===== src/rtl/cs_mseq.sv =====
// Microsequencer: picks the next control-store address each cycle, and stalls
// the MIR while a memory access waits for its acknowledge (with a timeout trap).
module cs_mseq #(
    parameter int                          MSEQ_LENGTH_ADDR = 11,
    parameter int                          MSEQ_LENGTH_COND = 3,
    parameter int                          MSEQ_MEM_TIMEOUT = 16,
    parameter logic [MSEQ_LENGTH_ADDR-1:0] MSEQ_TRAP_ADDR   = 11'h7F0
) (
    input  logic                        CS_MSEQ_CLOCK_50,
    input  logic                        CS_MSEQ_RESET_InHigh,
    input  logic [MSEQ_LENGTH_COND-1:0] CS_MSEQ_COND_data_InBUS,
    input  logic [MSEQ_LENGTH_ADDR-1:0] CS_MSEQ_ADDRESS_data_InBUS,
    input  logic                        CS_MSEQ_RD_data_In,
    input  logic                        CS_MSEQ_WR_data_In,
    input  logic                        CS_MSEQ_N_In,
    input  logic                        CS_MSEQ_Z_In,
    input  logic                        CS_MSEQ_V_In,
    input  logic                        CS_MSEQ_C_In,
    input  logic [31:0]                 CS_MSEQ_IR_data_InBUS,
    input  logic                        CS_MSEQ_MEMACK_In,
    output logic [MSEQ_LENGTH_ADDR-1:0] CS_MSEQ_NEXTADDR_data_OutBUS,
    output logic [MSEQ_LENGTH_ADDR-1:0] CS_MSEQ_MPC_data_OutBUS,
    output logic                        CS_MSEQ_MIRload_OutLow,
    output logic                        CS_MSEQ_STALL_Out,
    output logic                        CS_MSEQ_ERROR_Out
);
    localparam int CW = $clog2(MSEQ_MEM_TIMEOUT + 1);

    typedef enum logic [1:0] {S_START, S_RUN, S_WAIT} state_t;

    state_t                      r_state;
    state_t                      w_state_nxt;
    logic [MSEQ_LENGTH_ADDR-1:0] r_mpc;
    logic [CW-1:0]               r_cnt;
    logic                        r_error;

    logic [MSEQ_LENGTH_ADDR-1:0] w_inc;
    logic [MSEQ_LENGTH_ADDR-1:0] w_decode;
    logic [MSEQ_LENGTH_ADDR-1:0] w_target;
    logic [MSEQ_LENGTH_ADDR-1:0] w_nextaddr;
    logic                        w_mem;
    logic                        w_timeout;
    logic                        w_load;
    logic                        w_trap;
    logic                        w_mirn;
    logic                        w_stall;
    logic                        w_unused_ir;

    assign w_inc       = r_mpc + MSEQ_LENGTH_ADDR'(1);
    assign w_decode    = MSEQ_LENGTH_ADDR'({1'b1, CS_MSEQ_IR_data_InBUS[31:30],
                                            CS_MSEQ_IR_data_InBUS[24:19], 2'b00});
    assign w_unused_ir = &{CS_MSEQ_IR_data_InBUS[29:25], CS_MSEQ_IR_data_InBUS[18:14],
                           CS_MSEQ_IR_data_InBUS[12:0]};
    // RD and WR together still form one handshake
    assign w_mem       = CS_MSEQ_RD_data_In | CS_MSEQ_WR_data_In;
    assign w_timeout   = (r_cnt >= CW'(MSEQ_MEM_TIMEOUT));

    always_comb begin
        w_target = w_inc;
        case (CS_MSEQ_COND_data_InBUS)
            3'b000: w_target = w_inc;
            3'b001: w_target = CS_MSEQ_N_In ? CS_MSEQ_ADDRESS_data_InBUS : w_inc;
            3'b010: w_target = CS_MSEQ_Z_In ? CS_MSEQ_ADDRESS_data_InBUS : w_inc;
            3'b011: w_target = CS_MSEQ_V_In ? CS_MSEQ_ADDRESS_data_InBUS : w_inc;
            3'b100: w_target = CS_MSEQ_C_In ? CS_MSEQ_ADDRESS_data_InBUS : w_inc;
            3'b101: w_target = CS_MSEQ_IR_data_InBUS[13] ? CS_MSEQ_ADDRESS_data_InBUS : w_inc;
            3'b110: w_target = CS_MSEQ_ADDRESS_data_InBUS;
            default: w_target = w_decode;
        endcase
    end

    always_ff @(posedge CS_MSEQ_CLOCK_50 or posedge CS_MSEQ_RESET_InHigh) begin
        if (CS_MSEQ_RESET_InHigh) r_state <= S_START;
        else                      r_state <= w_state_nxt;
    end

    always_comb begin
        w_state_nxt = r_state;
        case (r_state)
            S_START: w_state_nxt = S_RUN;
            S_RUN:   w_state_nxt = (w_mem && !CS_MSEQ_MEMACK_In) ? S_WAIT : S_RUN;
            S_WAIT:  w_state_nxt = (CS_MSEQ_MEMACK_In || w_timeout) ? S_RUN : S_WAIT;
            default: w_state_nxt = S_START;
        endcase
    end

    always_comb begin
        w_nextaddr = '0;
        w_mirn     = 1'b0;
        w_stall    = 1'b0;
        w_load     = 1'b0;
        w_trap     = 1'b0;
        case (r_state)
            S_START: w_load = 1'b1;
            S_RUN: begin
                if (w_mem && !CS_MSEQ_MEMACK_In) begin
                    w_nextaddr = r_mpc;
                    w_mirn     = 1'b1;
                    w_stall    = 1'b1;
                end else begin
                    w_nextaddr = w_target;
                    w_load     = 1'b1;
                end
            end
            S_WAIT: begin
                // acknowledge wins over a simultaneous timeout
                if (CS_MSEQ_MEMACK_In) begin
                    w_nextaddr = w_target;
                    w_load     = 1'b1;
                end else if (w_timeout) begin
                    w_nextaddr = MSEQ_TRAP_ADDR;
                    w_stall    = 1'b1;
                    w_load     = 1'b1;
                    w_trap     = 1'b1;
                end else begin
                    w_nextaddr = r_mpc;
                    w_mirn     = 1'b1;
                    w_stall    = 1'b1;
                end
            end
            default: w_load = 1'b1;
        endcase
    end

    always_ff @(posedge CS_MSEQ_CLOCK_50 or posedge CS_MSEQ_RESET_InHigh) begin
        if (CS_MSEQ_RESET_InHigh) begin
            r_mpc   <= '0;
            r_cnt   <= '0;
            r_error <= 1'b0;
        end else begin
            if (w_load) r_mpc <= w_nextaddr;
            if (w_state_nxt == S_WAIT)
                r_cnt <= (r_state == S_WAIT) ? r_cnt + CW'(1) : CW'(1);
            else
                r_cnt <= '0;
            if (w_trap) r_error <= 1'b1;
        end
    end

    assign CS_MSEQ_NEXTADDR_data_OutBUS = w_nextaddr;
    assign CS_MSEQ_MPC_data_OutBUS      = r_mpc;
    assign CS_MSEQ_MIRload_OutLow       = w_mirn;
    assign CS_MSEQ_STALL_Out            = w_stall;
    assign CS_MSEQ_ERROR_Out            = r_error;
endmodule


===== config.mk =====
export PLATFORM = asap7
export DESIGN_NAME = cs_mseq
export DESIGN_NICKNAME = d
export VERILOG_FILES = /design/src/rtl/cs_mseq.sv
export SDC_FILE = /design/constraint.sdc
export NUM_CORES = 1
export LEC_CHECK = 0
export ABC_AREA = 1
export BUFFER_PORTS_ARGS = -buffer_cell BUFx3_ASAP7_75t_R
export CAP_MARGIN = 20
export CORE_MARGIN = 3
export CORE_UTILIZATION = 24
export CORNER = TC
export DETAILED_ROUTE_END_ITERATION = 16
export PLACE_DENSITY = 0.5
export SYNTH_ARGS = -nofsm -noshare
export SYNTH_HDL_FRONTEND = slang
export SYNTH_SLANG_ARGS = --single-unit

===== constraint.sdc =====
# times in ps, capacitances in fF
create_clock -name CS_MSEQ_CLOCK_50 -period 325 [get_ports CS_MSEQ_CLOCK_50]
set_input_delay 65 -clock CS_MSEQ_CLOCK_50 [delete_from_list [all_inputs] [get_ports CS_MSEQ_CLOCK_50]]
set_output_delay 65 -clock CS_MSEQ_CLOCK_50 [all_outputs]
set_load 1 [all_outputs]

======== Yosys cells after proc, flatten, opt, wreduce, memory -nomap -nowiden ========
Index checks and enable logic that the tools add are counted.
word-level totals
  register bits after elaboration ......... 19
  input bits .............................. 55
  output and inout bits ................... 25
  logic and storage cells ................. 49
operators by class
  add/subtract/negate cells ............... 2
  $lt $le $gt $ge ......................... 1
  equal/unequal tests ..................... 9
  mux-type cells .......................... 27
  bitwise gates (word level) .............. 1
  reduce and logical (&&, ||, !) cells .... 5
operators by type and width
  kind                                                  count
  2-to-1 mux 11 bit                                     8
  case mux 11 bit (7 select lines)                      1
  case mux 11 bit (2 select lines)                      1
  adder 11 x 1 -> 11 bit (second input constant)        1
  2-to-1 mux 5 bit                                      2
  equality test 3 bit (second input constant)           3
  2-to-1 mux 1 bit                                      9
  equality test 3 x 2 -> 1 bit (second input constant)  2
  case mux 1 bit (2 select lines)                       3
  case mux 2 bit (3 select lines)                       1
  adder 5 x 1 -> 5 bit (second input constant)          1
  >= comparator 5 bit (second input constant)           1
  equality test 2 bit (second input constant)           2
  2-to-1 mux 2 bit                                      2
  equality test 3 x 1 -> 1 bit (second input constant)  1
  logical NOT 3 bit                                     1
  equality test 2 x 1 -> 1 bit (second input constant)  1
  logical NOT 2 bit                                     1
  logical AND 1 bit                                     1
  logical NOT 1 bit                                     1
  logical OR 1 bit                                      1
  bitwise OR 1 bit                                      1

======== Depth between registers and ports, before layout ========
Gate-level depths: netlist of the first run.
  word-level depth ........................ 6
  mapped depth ............................ 11
  depth with buffers taken out ............ 9

======== Worst setup path before layout of the first run ========
Ideal clock, no wire load.
  kind .................................... input -> output
  from .................................... input CS_MSEQ_COND_data_InBUS[0]
  to ...................................... output CS_MSEQ_NEXTADDR_data_OutBUS[4]
  data arrival time ....................... 240.6 ps
  required time ........................... 260.0 ps
  slack ................................... 19.4 ps
  stages on the path ...................... 10
  path buffers ............................ 2
  path through ............................ BUFx6f -> INVx3 -> AND4x1 -> NOR2x1 -> NAND2x2 -> BUFx12f -> NAND2x2 -> NAND3x2 -> AOI21x1 -> NAND2x1
between the ends
  cells in the longest elaborated chain, start to end .. 4
  elaborated cells on any way between the ends .. 11
  classes of those cells .................. eq/ne (6); mux (4); reduce/logical (1)
ends and longest elaborated chain
  item                                         RTL line  source
  start: declaration                           11        input logic [MSEQ_LENGTH_COND-1:0] CS_MSEQ_COND_data_InBUS,
  equality test 3 bit (tied with other cells)  60        case (CS_MSEQ_COND_data_InBUS)
  case mux 11 bit (7 select lines) (*)         60
  2-to-1 mux 11 bit, on equally long branches  107, 96
  case mux 11 bit (2 select lines) (*)         93        case (r_state)
  end: declaration                             21        output logic [MSEQ_LENGTH_ADDR-1:0] CS_MSEQ_NEXTADDR_data_OutBUS,
Mark *: on every way between the ends. The rest lies on a longest branch, timed or not.

======== Worst setup path after layout of the first run ========
  from .................................... register r_mpc[1] (netlist: CS_MSEQ_MPC_data_OutBUS[1])
  to ...................................... output CS_MSEQ_NEXTADDR_data_OutBUS[8]
between the ends
  cells in the longest elaborated chain, start to end .. 5
  elaborated cells on any way between the ends .. 10
  classes of those cells .................. add/sub (1); mux (9)
ends and longest elaborated chain
  item                                         RTL line  source
  start: declaration                           33        logic [MSEQ_LENGTH_ADDR-1:0] r_mpc;
  start signal: assignment                     131       if (w_load) r_mpc <= w_nextaddr;
  adder 11 x 1 -> 11 bit (*)                   49        assign w_inc = r_mpc + MSEQ_LENGTH_ADDR'(1);
  2-to-1 mux 11 bit, on equally long branches  --
  case mux 11 bit (7 select lines) (*)         60
  2-to-1 mux 11 bit, on equally long branches  107, 96
  case mux 11 bit (2 select lines) (*)         93
Marked as above.

==> results.md, run 1 <==
- Post-synth top area share: 26.4%
- P&R area growth vs syn: 48.4%
- Internal power: 0.257 mW
- Synthesized flop and latch total: 19
- Status: complete, but fails checks
- WL per Instance: 1.85 µm
- Worst Slack Setup Final: -43.5 ps
- Reg2reg start: CS_MSEQ_MPC_data_OutBUS[1]$_DFFE_PP0P_
- Ys Warns: 1
- GRT Total Usage: 3.32%
- Diode count: 0
- Top-count cell post-synth: INVx1
- Worst-skew pair later-pin latency: 47 ps
- Flop pwr share: 21.2%
- Final hold slack: 42.4 ps
- First-pass GRT wire length: 1180 µm
- Clock buffer count from CTS: 3
- RSZ-0062 raised after global routing: true
- CP Capture Type: output port
- Final worst clock skew: 4.55 ps
- Detail Route Antenna Nets: 0
- Total congestion overflow: 0
- Peak VDD IR: 3550 µV
- CP max FO: 5
- CTS root buf: BUFx2
- Cell count after synthesis: 219
- PortBufs: 56
- DRT Wirelength: 779 µm
- Vias post-DR: 2,310
- Placed cell area: 37.9 µm²
- Pre-CTS WS: -26.0 ps
- Gr busiest metal: M2
- Clk pwr share: 7.6%
- Die area: 278 µm²
- Max_slew headroom: 46.1%
- 1st-iter DRT viols: 20
- Final setup fails: 11
- HP Start: CS_MSEQ_IR_data_InBUS[20]
- GPL Wtd Cong: 0.519
- Post-Route Utilization: 37.3%
- M3 usage: 6.11%
- Post-layout net count: 401
- Maxcap violations: 0
- Mapped cell area: 27.3 µm²
- Async S/R FF share, synth: 100%
- Rows: 38
- PD cells: 11,100 nW/µm²
- Critical Path Start Type: flop
- Clock Pin Slew Worst Setup and Hold Paths: 35 ps
- Commonest cells in the netlist: 31 x INVx1, 27 x NAND2x1, 25 x OAI21x1, 20 x NOR2x1, 19 x DFFASRHQNx1
- Bufs on Longest Clock Path: 2
- Placed insts: 404
- CP startpoint: CS_MSEQ_MPC_data_OutBUS[1]$_DFFE_PP0P_
- Die Ht: 16.7 µm
- Largest net degree at the start of global routing: 20
- Sw frac: 43.0%
- Synth area leader: DFFASRHQNx1
- Final Max Slew Viols: 0
- Drt first pass iters: 2
- Switch Pwr: 0.194 mW
- Final Power: 0.451 mW
- Logic pwr share: 71.1%
- Register area share after synthesis: 26.4%
- # DRC: 0
- Achievable frequency: 2710 MHz
- M4 Track Usage GR: 2.22%
- Layout cell share with drive strength beyond 1: 46.4%
- Final TNS setup: -302 ps
- Final Hold Viols: 0
- Final Cycle Share: 113%
- Crit path DAT: 303 ps
- Boundary Pins: 80
- Design Area, Final: 40.5 µm²
- Hold Path Class: input port to flop
- HPWL after DPL: 672 µm
- GRT M2 Usage: 6.85%
- TritonCTS clock tree: done
- Distinct cells, synth: 31
- Syn avg cell area: 0.125 µm²
- Top_reg_cell synth: DFFASRHQNx1
- DIE WIDTH: 16.7 µm
- Setup CP Type: flop to output port
- Failing checks: setup timing
- H-tree depth: 1
- CTS Sinks: 19
- Top cells by area, synth: DFFASRHQNx1 26%, OAI21x1 11%, NAND2x1 8.7%
- P_leak: 37.2 nW
- Req. time, crit path: 260 ps
- Core area: 109 µm²
- Vias in the first global route: 2,197
- CTS Hold Buffers Added: 0
- Fin crit period: 368 ps
- Initial Util: 25.1%
- Vias per cell: 5.49
- Cell Count, Final, Fillers Out: 421
- Slew at the pin closest to its max-slew limit: 173 ps
==> cells by family after synthesis <==
kind of cell / after synthesis / share of synthesized area [%]
buffers and inverters: 45 / 11.1
DFF: 19 / 26.4
xor gates and xnor gates: 5 / 2.94
other: 1 / 0.160
AOI/OAI and AO/OA: 62 / 26.0
and+or+nand+nor: 87 / 33.4
==> state kept, by name (all words and copies together), names as in the netlist <==
register,count
CS_MSEQ_ERROR_Out,1
CS_MSEQ_MPC_data_OutBUS,11
r_cnt,5
r_state,2
==> worst paths after layout <==
| path | endpoint | slack, ps | cells past startpoint |
|---|---|---|---|
| min in group asynchronous | CS_MSEQ_MPC_data_OutBUS[7]$_DFFE_PP0P_ | 51 | 2 |
| max | CS_MSEQ_NEXTADDR_data_OutBUS[8] | -43 | 8 |
| min reg2reg | CS_MSEQ_ERROR_Out$_DFFE_PP0P_ | 67 | 2 |
| min | CS_MSEQ_MPC_data_OutBUS[3]$_DFFE_PP0P_ | 42 | 3 |
| max reg2reg | CS_MSEQ_MPC_data_OutBUS[10]$_DFFE_PP0P_ | 56 | 7 |
| max in group asynchronous | CS_MSEQ_MPC_data_OutBUS[2]$_DFFE_PP0P_ | 240 | 2 |
==> what timing repair did <==
item	CTS	global route
setup buffers	5	8
endpoints found under the setup margin	11	12
pin swaps	14	9
gates resized for setup	17	9
==> layout make-up <==
type / count / area [µm²]
fillers: 576 / 68.1
multi-input cells: 154 / 17.2
repair buffers: 111 / 10.7
flip-flops and latches: 19 / 7.20
well taps: 76 / 2.22
inverters: 38 / 2.00
tie cells: 19 / 0.831
clock buffers: 4 / 0.292
==> per-layer routing <==
| metal | wire [µm] | part of all wire (%) |
|---|---|---|
| M7 | 0 | 0 |
| M6 | 0 | 0 |
| M5 | 40 | 5.1 |
| M4 | 99 | 13 |
| M3 | 341 | 44 |
| M2 | 297 | 38 |
==> worst max-delay path, cell delays in order, from the launching register on <==
cell and delay, ps:
DFFASRHQNx1 77, NOR2x2 22, AND4x2 50, NAND2x1 17
NAND2x1 12, AND3x1 28, NOR2x1 16, OAI21x1 14
BUFx3 19
==> power by group through the flow <==
stage	registers [mW]	logic (mW)	clock network [mW]
after floorplan	0.0954	0.180	0
after global placement	0.0984	0.293	0
after detailed placement	0.0982	0.294	0
after CTS	0.0958	0.307	0.0357
after global routing	0.0973	0.339	0.0374
final	0.0958	0.321	0.0345
==> layout by cell type (no fill, tap or decap), drive strengths merged <==
cell / netlist / routed
AOI221: 1 / 1
XOR2: 5 / 5
AOI21: 8 / 8
NAND3: 5 / 5
AND4: 5 / 5
NAND2: 33 / 33
AND3: 9 / 9
OR3: 1 / 1
AOI22: 4 / 4
AND2: 8 / 8
TIEHI: 1 / 19
AO21: 12 / 12
OAI21: 25 / 25
OAI22: 3 / 3
OA22: 1 / 1
NOR2: 22 / 22
NOR3: 4 / 4
OA21: 8 / 8
DFFASRHQN: 19 / 19
INV: 38 / 38
BUF: 7 / 115
Power figures use the tool's default switching activity.
==> inputs of run 2 (changes only) <==
CORE_UTILIZATION = 50   (was 24)
PLACE_DENSITY = 0.85   (was 0.5)
==> results.md, run 2 (synthesis gave the netlist of run 1 again) <==
- 1st-iter DRT viols: 36
- Vias post-DR: 2,517
- Vias per cell: 6.23
- TritonCTS clock tree: done
- Post-Route Utilization: 79.1%
- Core area: 51.6 µm²
- Sw frac: 42.9%
- Commonest non-fill, non-tap cells in the layout: 106 x BUFx3, 29 x INVx1, 25 x OAI21x1
- Commonest non-fill, non-tap cell in the layout: BUFx3
- DRT Wirelength: 810 µm
- P_leak: 38.1 nW
- Vias in the first global route: 2,460
- Maxcap violations: 0
- Post-layout net count: 408
- Placed cell area: 36.7 µm²
- Final Hold Viols: 0
- Slowest cell delay on critical path: 77 ps
- Internal power: 0.265 mW
- Max_slew headroom: 47.4%
- GPL Wtd Cong: 0.546
- WL per Instance: 2.00 µm
- Worst Slack Setup Final: -46.6 ps
- Fin crit period: 372 ps
- Reg2reg start: CS_MSEQ_MPC_data_OutBUS[1]$_DFFE_PP0P_
- CTS root buf: BUFx2
- Worst-skew pair later-pin latency: 47 ps
- Failing checks: setup timing
- H-tree depth: 1
- Reg-to-reg slack, setup: 35 ps
- HPWL after DPL: 616 µm
- Status: complete, but fails checks
- Hold Path Class: input port to asynchronous set/reset pin
- Final Cycle Share: 114%
- Final Power: 0.464 mW
- Clock buffer count from CTS: 3
- DIE WIDTH: 13.4 µm
- Final Max Slew Viols: 0
- Design Area, Final: 40.8 µm²
- CTS Hold Buffers Added: 0
- Boundary Pins: 80
- Final setup fails: 11
- Total congestion overflow: 0
- Detail Route Antenna Nets: 0
- CP max FO: 5
- Drt first pass iters: 2
- Flop pwr share: 20.8%
- Achievable frequency: 2690 MHz
- Switch Pwr: 0.199 mW
- Die area: 179 µm²
- CP Capture Type: output port
- Initial Util: 52.9%
- Die Ht: 13.4 µm
- P&R area growth vs syn: 49.5%
- Crit path DAT: 307 ps
- Logic pwr share: 69.5%
- Rows: 26
- Layout cell share with drive strength beyond 1: 48.6%
- Req. time, crit path: 260 ps
- Bufs on Longest Clock Path: 2
- Final worst clock skew: 3.64 ps
- RSZ-0062 raised after global routing: true
- FF-to-FF End: CS_MSEQ_MPC_data_OutBUS[8]$_DFFE_PP0P_
- Final TNS setup: -328 ps
- PortBufs: 56
- Clk pwr share: 9.7%
- CP cell instances: NOR2x2 > AND4x2 > NAND2x1 > NAND2x1 > AND3x1 > NOR2x1 > OAI21x1 > BUFx3
- Worst path bufs/invs: 1
- Peak VDD IR: 3200 µV
- Reg2reg path depth: 9
- Final hold slack: 50.4 ps
- Clock Pin Slew Worst Setup and Hold Paths: 35 ps
- Largest net degree at the start of global routing: 20
- GRT Total Usage: 5.31%
- PD cells: 11,400 nW/µm²
- # DRC: 0
- Crit path max-delay family: simple AND/OR/NAND/NOR gates
- Slowest-stage cell, CP: DFFASRHQNx1
- Critical Path Start Type: flop
- CTS Sinks: 19
- Slew at the pin closest to its max-slew limit: 168 ps
- Diode count: 0
- Setup CP Type: flop to output port
- Max reg flops: 11
- Most frequent cell on the critical path: NAND2x1
- First-pass GRT wire length: 1230 µm
==> run 2: cell types whose count changed in the layout (fill, tap and decap cells not counted), moves of 2 or more <==
cell     previous run  this run
BUFx3             100       106
BUFx6f              8         5
NAND2x2             8        11
INVx2               2         4
NOR2x1             20        18
NOR2x2              2         4
==> run 2: area by class of cell <==
cell class / count / area, µm²
sequential: 19 / 7.20
timing repair buffer: 116 / 11.2
clock buffer: 4 / 0.423
fill: 249 / 10.8
tie: 19 / 0.831
tap: 52 / 1.52
inverter: 38 / 2.00
multi-input combinational: 156 / 17.6
==> run 2: worst max-delay path by stage <==
stage	from	to	cells after the start
after floorplan	CS_MSEQ_COND_data_InBUS[0]	CS_MSEQ_NEXTADDR_data_OutBUS[4]	10
after global placement	CS_MSEQ_COND_data_InBUS[1]	CS_MSEQ_NEXTADDR_data_OutBUS[9]	11
after detailed placement	CS_MSEQ_COND_data_InBUS[1]	CS_MSEQ_NEXTADDR_data_OutBUS[3]	10
after CTS	CS_MSEQ_MPC_data_OutBUS[1]$_DFFE_PP0P_	CS_MSEQ_NEXTADDR_data_OutBUS[8]	8
after global routing	CS_MSEQ_MPC_data_OutBUS[1]$_DFFE_PP0P_	CS_MSEQ_NEXTADDR_data_OutBUS[8]	8
final	CS_MSEQ_MPC_data_OutBUS[1]$_DFFE_PP0P_	CS_MSEQ_NEXTADDR_data_OutBUS[8]	8
==> run 2: metrics by stage <==
step / instances / setup WS (ps)
floorplan: 237 / 19.4
global placement: 376 / -23.2
detailed placement: 376 / -26.6
CTS: 392 / -47.4
global route: 404 / -55.3
finish: 404 / -46.6
==> run 2: power by group through the flow <==
stage / logic [mW] / clock network [mW] / registers, mW
after floorplan: 0.180 / 0 / 0.0954
after global placement: 0.283 / 0 / 0.0979
after detailed placement: 0.287 / 0 / 0.0985
after CTS: 0.308 / 0.0454 / 0.0961
after global routing: 0.338 / 0.0468 / 0.0978
final: 0.323 / 0.0449 / 0.0966
==> run 2: timing repair <==
item,CTS,global route
cloned,2,0
setup endpoints to repair,12,12
pin swaps,18,14
resized for setup,26,6
endpoints found under the hold margin,0,0
setup buffers,10,13
==> run 2: per-layer routing <==
layer / part of all wire (%) / routed length, µm / up-vias / track usage, %
M4: 14 / 110 / 47 / 2.18
M6: 0 / 0 / 0 / 0
M2: 29 / 237 / 1311 / 9.91
M7: 0 / 0 / - / 0
M1: - / - / 958 / -
M3: 48 / 391 / 199 / 10.8
M5: 8.6 / 70 / 2 / 2.89
==> inputs of run 3 (changes only) <==
SETUP_SLACK_MARGIN = 5.0   (was unset)
clock period = 425 ps   (was 325 ps; I/O delays follow)
==> results.md, run 3 (synthesis gave the netlist of run 1 again) <==
- Reg-to-reg slack, setup: 158 ps
- Post-Route Utilization: 66.5%
- Worst-skew pair later-pin latency: 48 ps
- Vias per cell: 6.22
- Die Ht: 13.4 µm
- # DRC: 0
- Clock buffer count from CTS: 3
- Final TNS setup: 0 ps
- Worst hold endpoint: CS_MSEQ_MPC_data_OutBUS[3]$_DFFE_PP0P_
- Crit path max-delay family: simple AND/OR/NAND/NOR gates
- Final Max Slew Viols: 0
- Cell Count, Final, Fillers Out: 347
- Worst Slack Setup Final: 20.7 ps
- CTS Hold Buffers Added: 0
- Hold depth: 3
- M2 Wirelength: 217 µm
- WL per Instance: 1.96 µm
- DRT Wirelength: 681 µm
- CP cell instances: INVx1 > AND4x2 > NAND2x1 > NAND2x1 > AND3x1 > NOR2x1 > OAI21x1 > BUFx3
- Rows: 26
- CTS root buf: BUFx2
- PD cells: 8790 nW/µm²
- HP Start: CS_MSEQ_IR_data_InBUS[20]
- Fin crit period: 404 ps
- Commonest non-fill, non-tap cell in the layout: BUFx3
- Max_slew headroom: 47.0%
- Placed insts: 342
- Final Hold Viols: 0
- RSZ-0062 raised after global routing: false
- DIE WIDTH: 13.4 µm
- Post-layout net count: 351
- Hold Path Class: input port to flop
- Largest net degree at the start of global routing: 20
- PortBufs: 56
- Req. time, crit path: 340 ps
- Bufs on Longest Clock Path: 2
- M3 routed WL: 303 µm
- Boundary Pins: 80
- Final setup fails: 0
- Clock Pin Slew Worst Setup and Hold Paths: 37 ps
- Peak VDD IR: 2000 µV
- Setup CP Type: flop to output port
- GRT Total Usage: 4.62%
- 1st-iter DRT viols: 46
- Worst path bufs/invs: 2
- CTS Sinks: 19
- Reg2reg start: CS_MSEQ_MPC_data_OutBUS[4]$_DFFE_PP0P_
- First-pass GRT wire length: 1050 µm
- Pre-CTS WS: 31.5 ps
- Final Cycle Share: 95.1%
- DR WL M4: 81 µm
- Die area: 179 µm²
- Crit path DAT: 319 ps
- CP Capture Type: output port
- Detail Route Antenna Nets: 0
- P&R area growth vs syn: 25.6%
- Core area: 51.6 µm²
- Vias post-DR: 2,159
- Slowest cell delay on critical path: 81 ps
- Initial Util: 52.9%
- Diode count: 0
- Maxcap violations: 0
- P_leak: 27.7 nW
- Final worst clock skew: 3.64 ps
- Commonest non-fill, non-tap cells in the layout: 61 x BUFx3, 31 x INVx1, 27 x NAND2x1
- Most frequent cell on the critical path: NAND2x1
- H-tree depth: 1
- Layout cell share with drive strength beyond 1: 36.6%
- HPWL after DPL: 576 µm
- Total congestion overflow: 0
- FF-to-FF End: CS_MSEQ_MPC_data_OutBUS[8]$_DFFE_PP0P_
- Drt first pass iters: 4
- Slowest-stage cell, CP: DFFASRHQNx1
- Slew at the pin closest to its max-slew limit: 169 ps
- Critical Path Start Type: flop
- Vias in the first global route: 2,050
- TritonCTS clock tree: done
- CP max FO: 5
- Reg2reg path depth: 7
- Status: complete, no violations
- Achievable frequency: 2470 MHz
- Max Used Layer: M5
- Max reg flops: 11
- GPL Wtd Cong: 0.540
==> run 3: cell types whose count changed in the layout (fill, tap and decap cells not counted), moves of 3 or more <==
| cell | change |
|---|---|
| BUFx3 | -45 |
| BUFx6f | -5 |
| NAND2x2 | -5 |
| BUFx12f | -4 |
| NAND2x1 | +3 |
==> run 3: area by class of cell <==
| class | count | area, µm² |
|---|---|---|
| sequential | 19 | 7.20 |
| tap | 52 | 1.52 |
| clock buffer | 4 | 0.423 |
| fill | 299 | 17.3 |
| inverter | 38 | 1.90 |
| tie | 19 | 0.831 |
| timing repair buffer | 61 | 5.34 |
| multi-input combinational | 154 | 17.1 |
==> run 3: timing repair <==
action | CTS | global route
endpoints found under the hold margin | 0 | 0
setup buffers | 1 | 0
resized for setup | 0 | 1
setup endpoints to repair | 2 | 2
==> run 3: stage by stage <==
stage               cell area [µm²]  hold slack, ps  power, mW
floorplan                      28.1            67.8      0.211
global placement               33.7            67.8      0.264
detailed placement             33.7            68.1      0.267
CTS                            34.2            56.0      0.302
global route                   34.3            56.3      0.315
finish                         34.3            56.6      0.301
==> run 3: power breakdown <==
part / leakage [nW] / internal [mW] / switching [mW]
Combinational: 24.3 / 0.0856 / 0.105
Clock: 0.512 / 0.0171 / 0.0181
Sequential: 2.87 / 0.0600 / 0.0154
==> run 3: layer usage <==
layer	track usage, %	up-vias
M1	-	842
M2	9.15	1124
M3	8.30	149
M4	1.90	44
M5	3.38	0
M6	0	0
M7	0	-
==> run 3: worst max-delay path by stage <==
stage / endpoint / slack (ps) / cells past startpoint / from
2_1_floorplan: CS_MSEQ_NEXTADDR_data_OutBUS[4] / 79 / 10 / CS_MSEQ_COND_data_InBUS[0]
3_3_place_gp: CS_MSEQ_NEXTADDR_data_OutBUS[4] / 36 / 10 / CS_MSEQ_COND_data_InBUS[2]
3_5_place_dp: CS_MSEQ_NEXTADDR_data_OutBUS[4] / 31 / 10 / CS_MSEQ_COND_data_InBUS[2]
4_1_cts: CS_MSEQ_NEXTADDR_data_OutBUS[2] / 12 / 8 / r_state[0]$_DFF_PP0_
5_1_grt: CS_MSEQ_NEXTADDR_data_OutBUS[8] / 7 / 8 / CS_MSEQ_MPC_data_OutBUS[4]$_DFFE_PP0P_
6_report: CS_MSEQ_NEXTADDR_data_OutBUS[8] / 21 / 8 / CS_MSEQ_MPC_data_OutBUS[4]$_DFFE_PP0P_
==> run 3: worst reg2reg max path, delay by kind of cell (launching register included) <==
family	cells	stage delay, ps
flip-flops	1	81
AND/OR/NAND/NOR	5	129
AO/OA/AOI/OAI	1	14
buffers and inverters	1	26
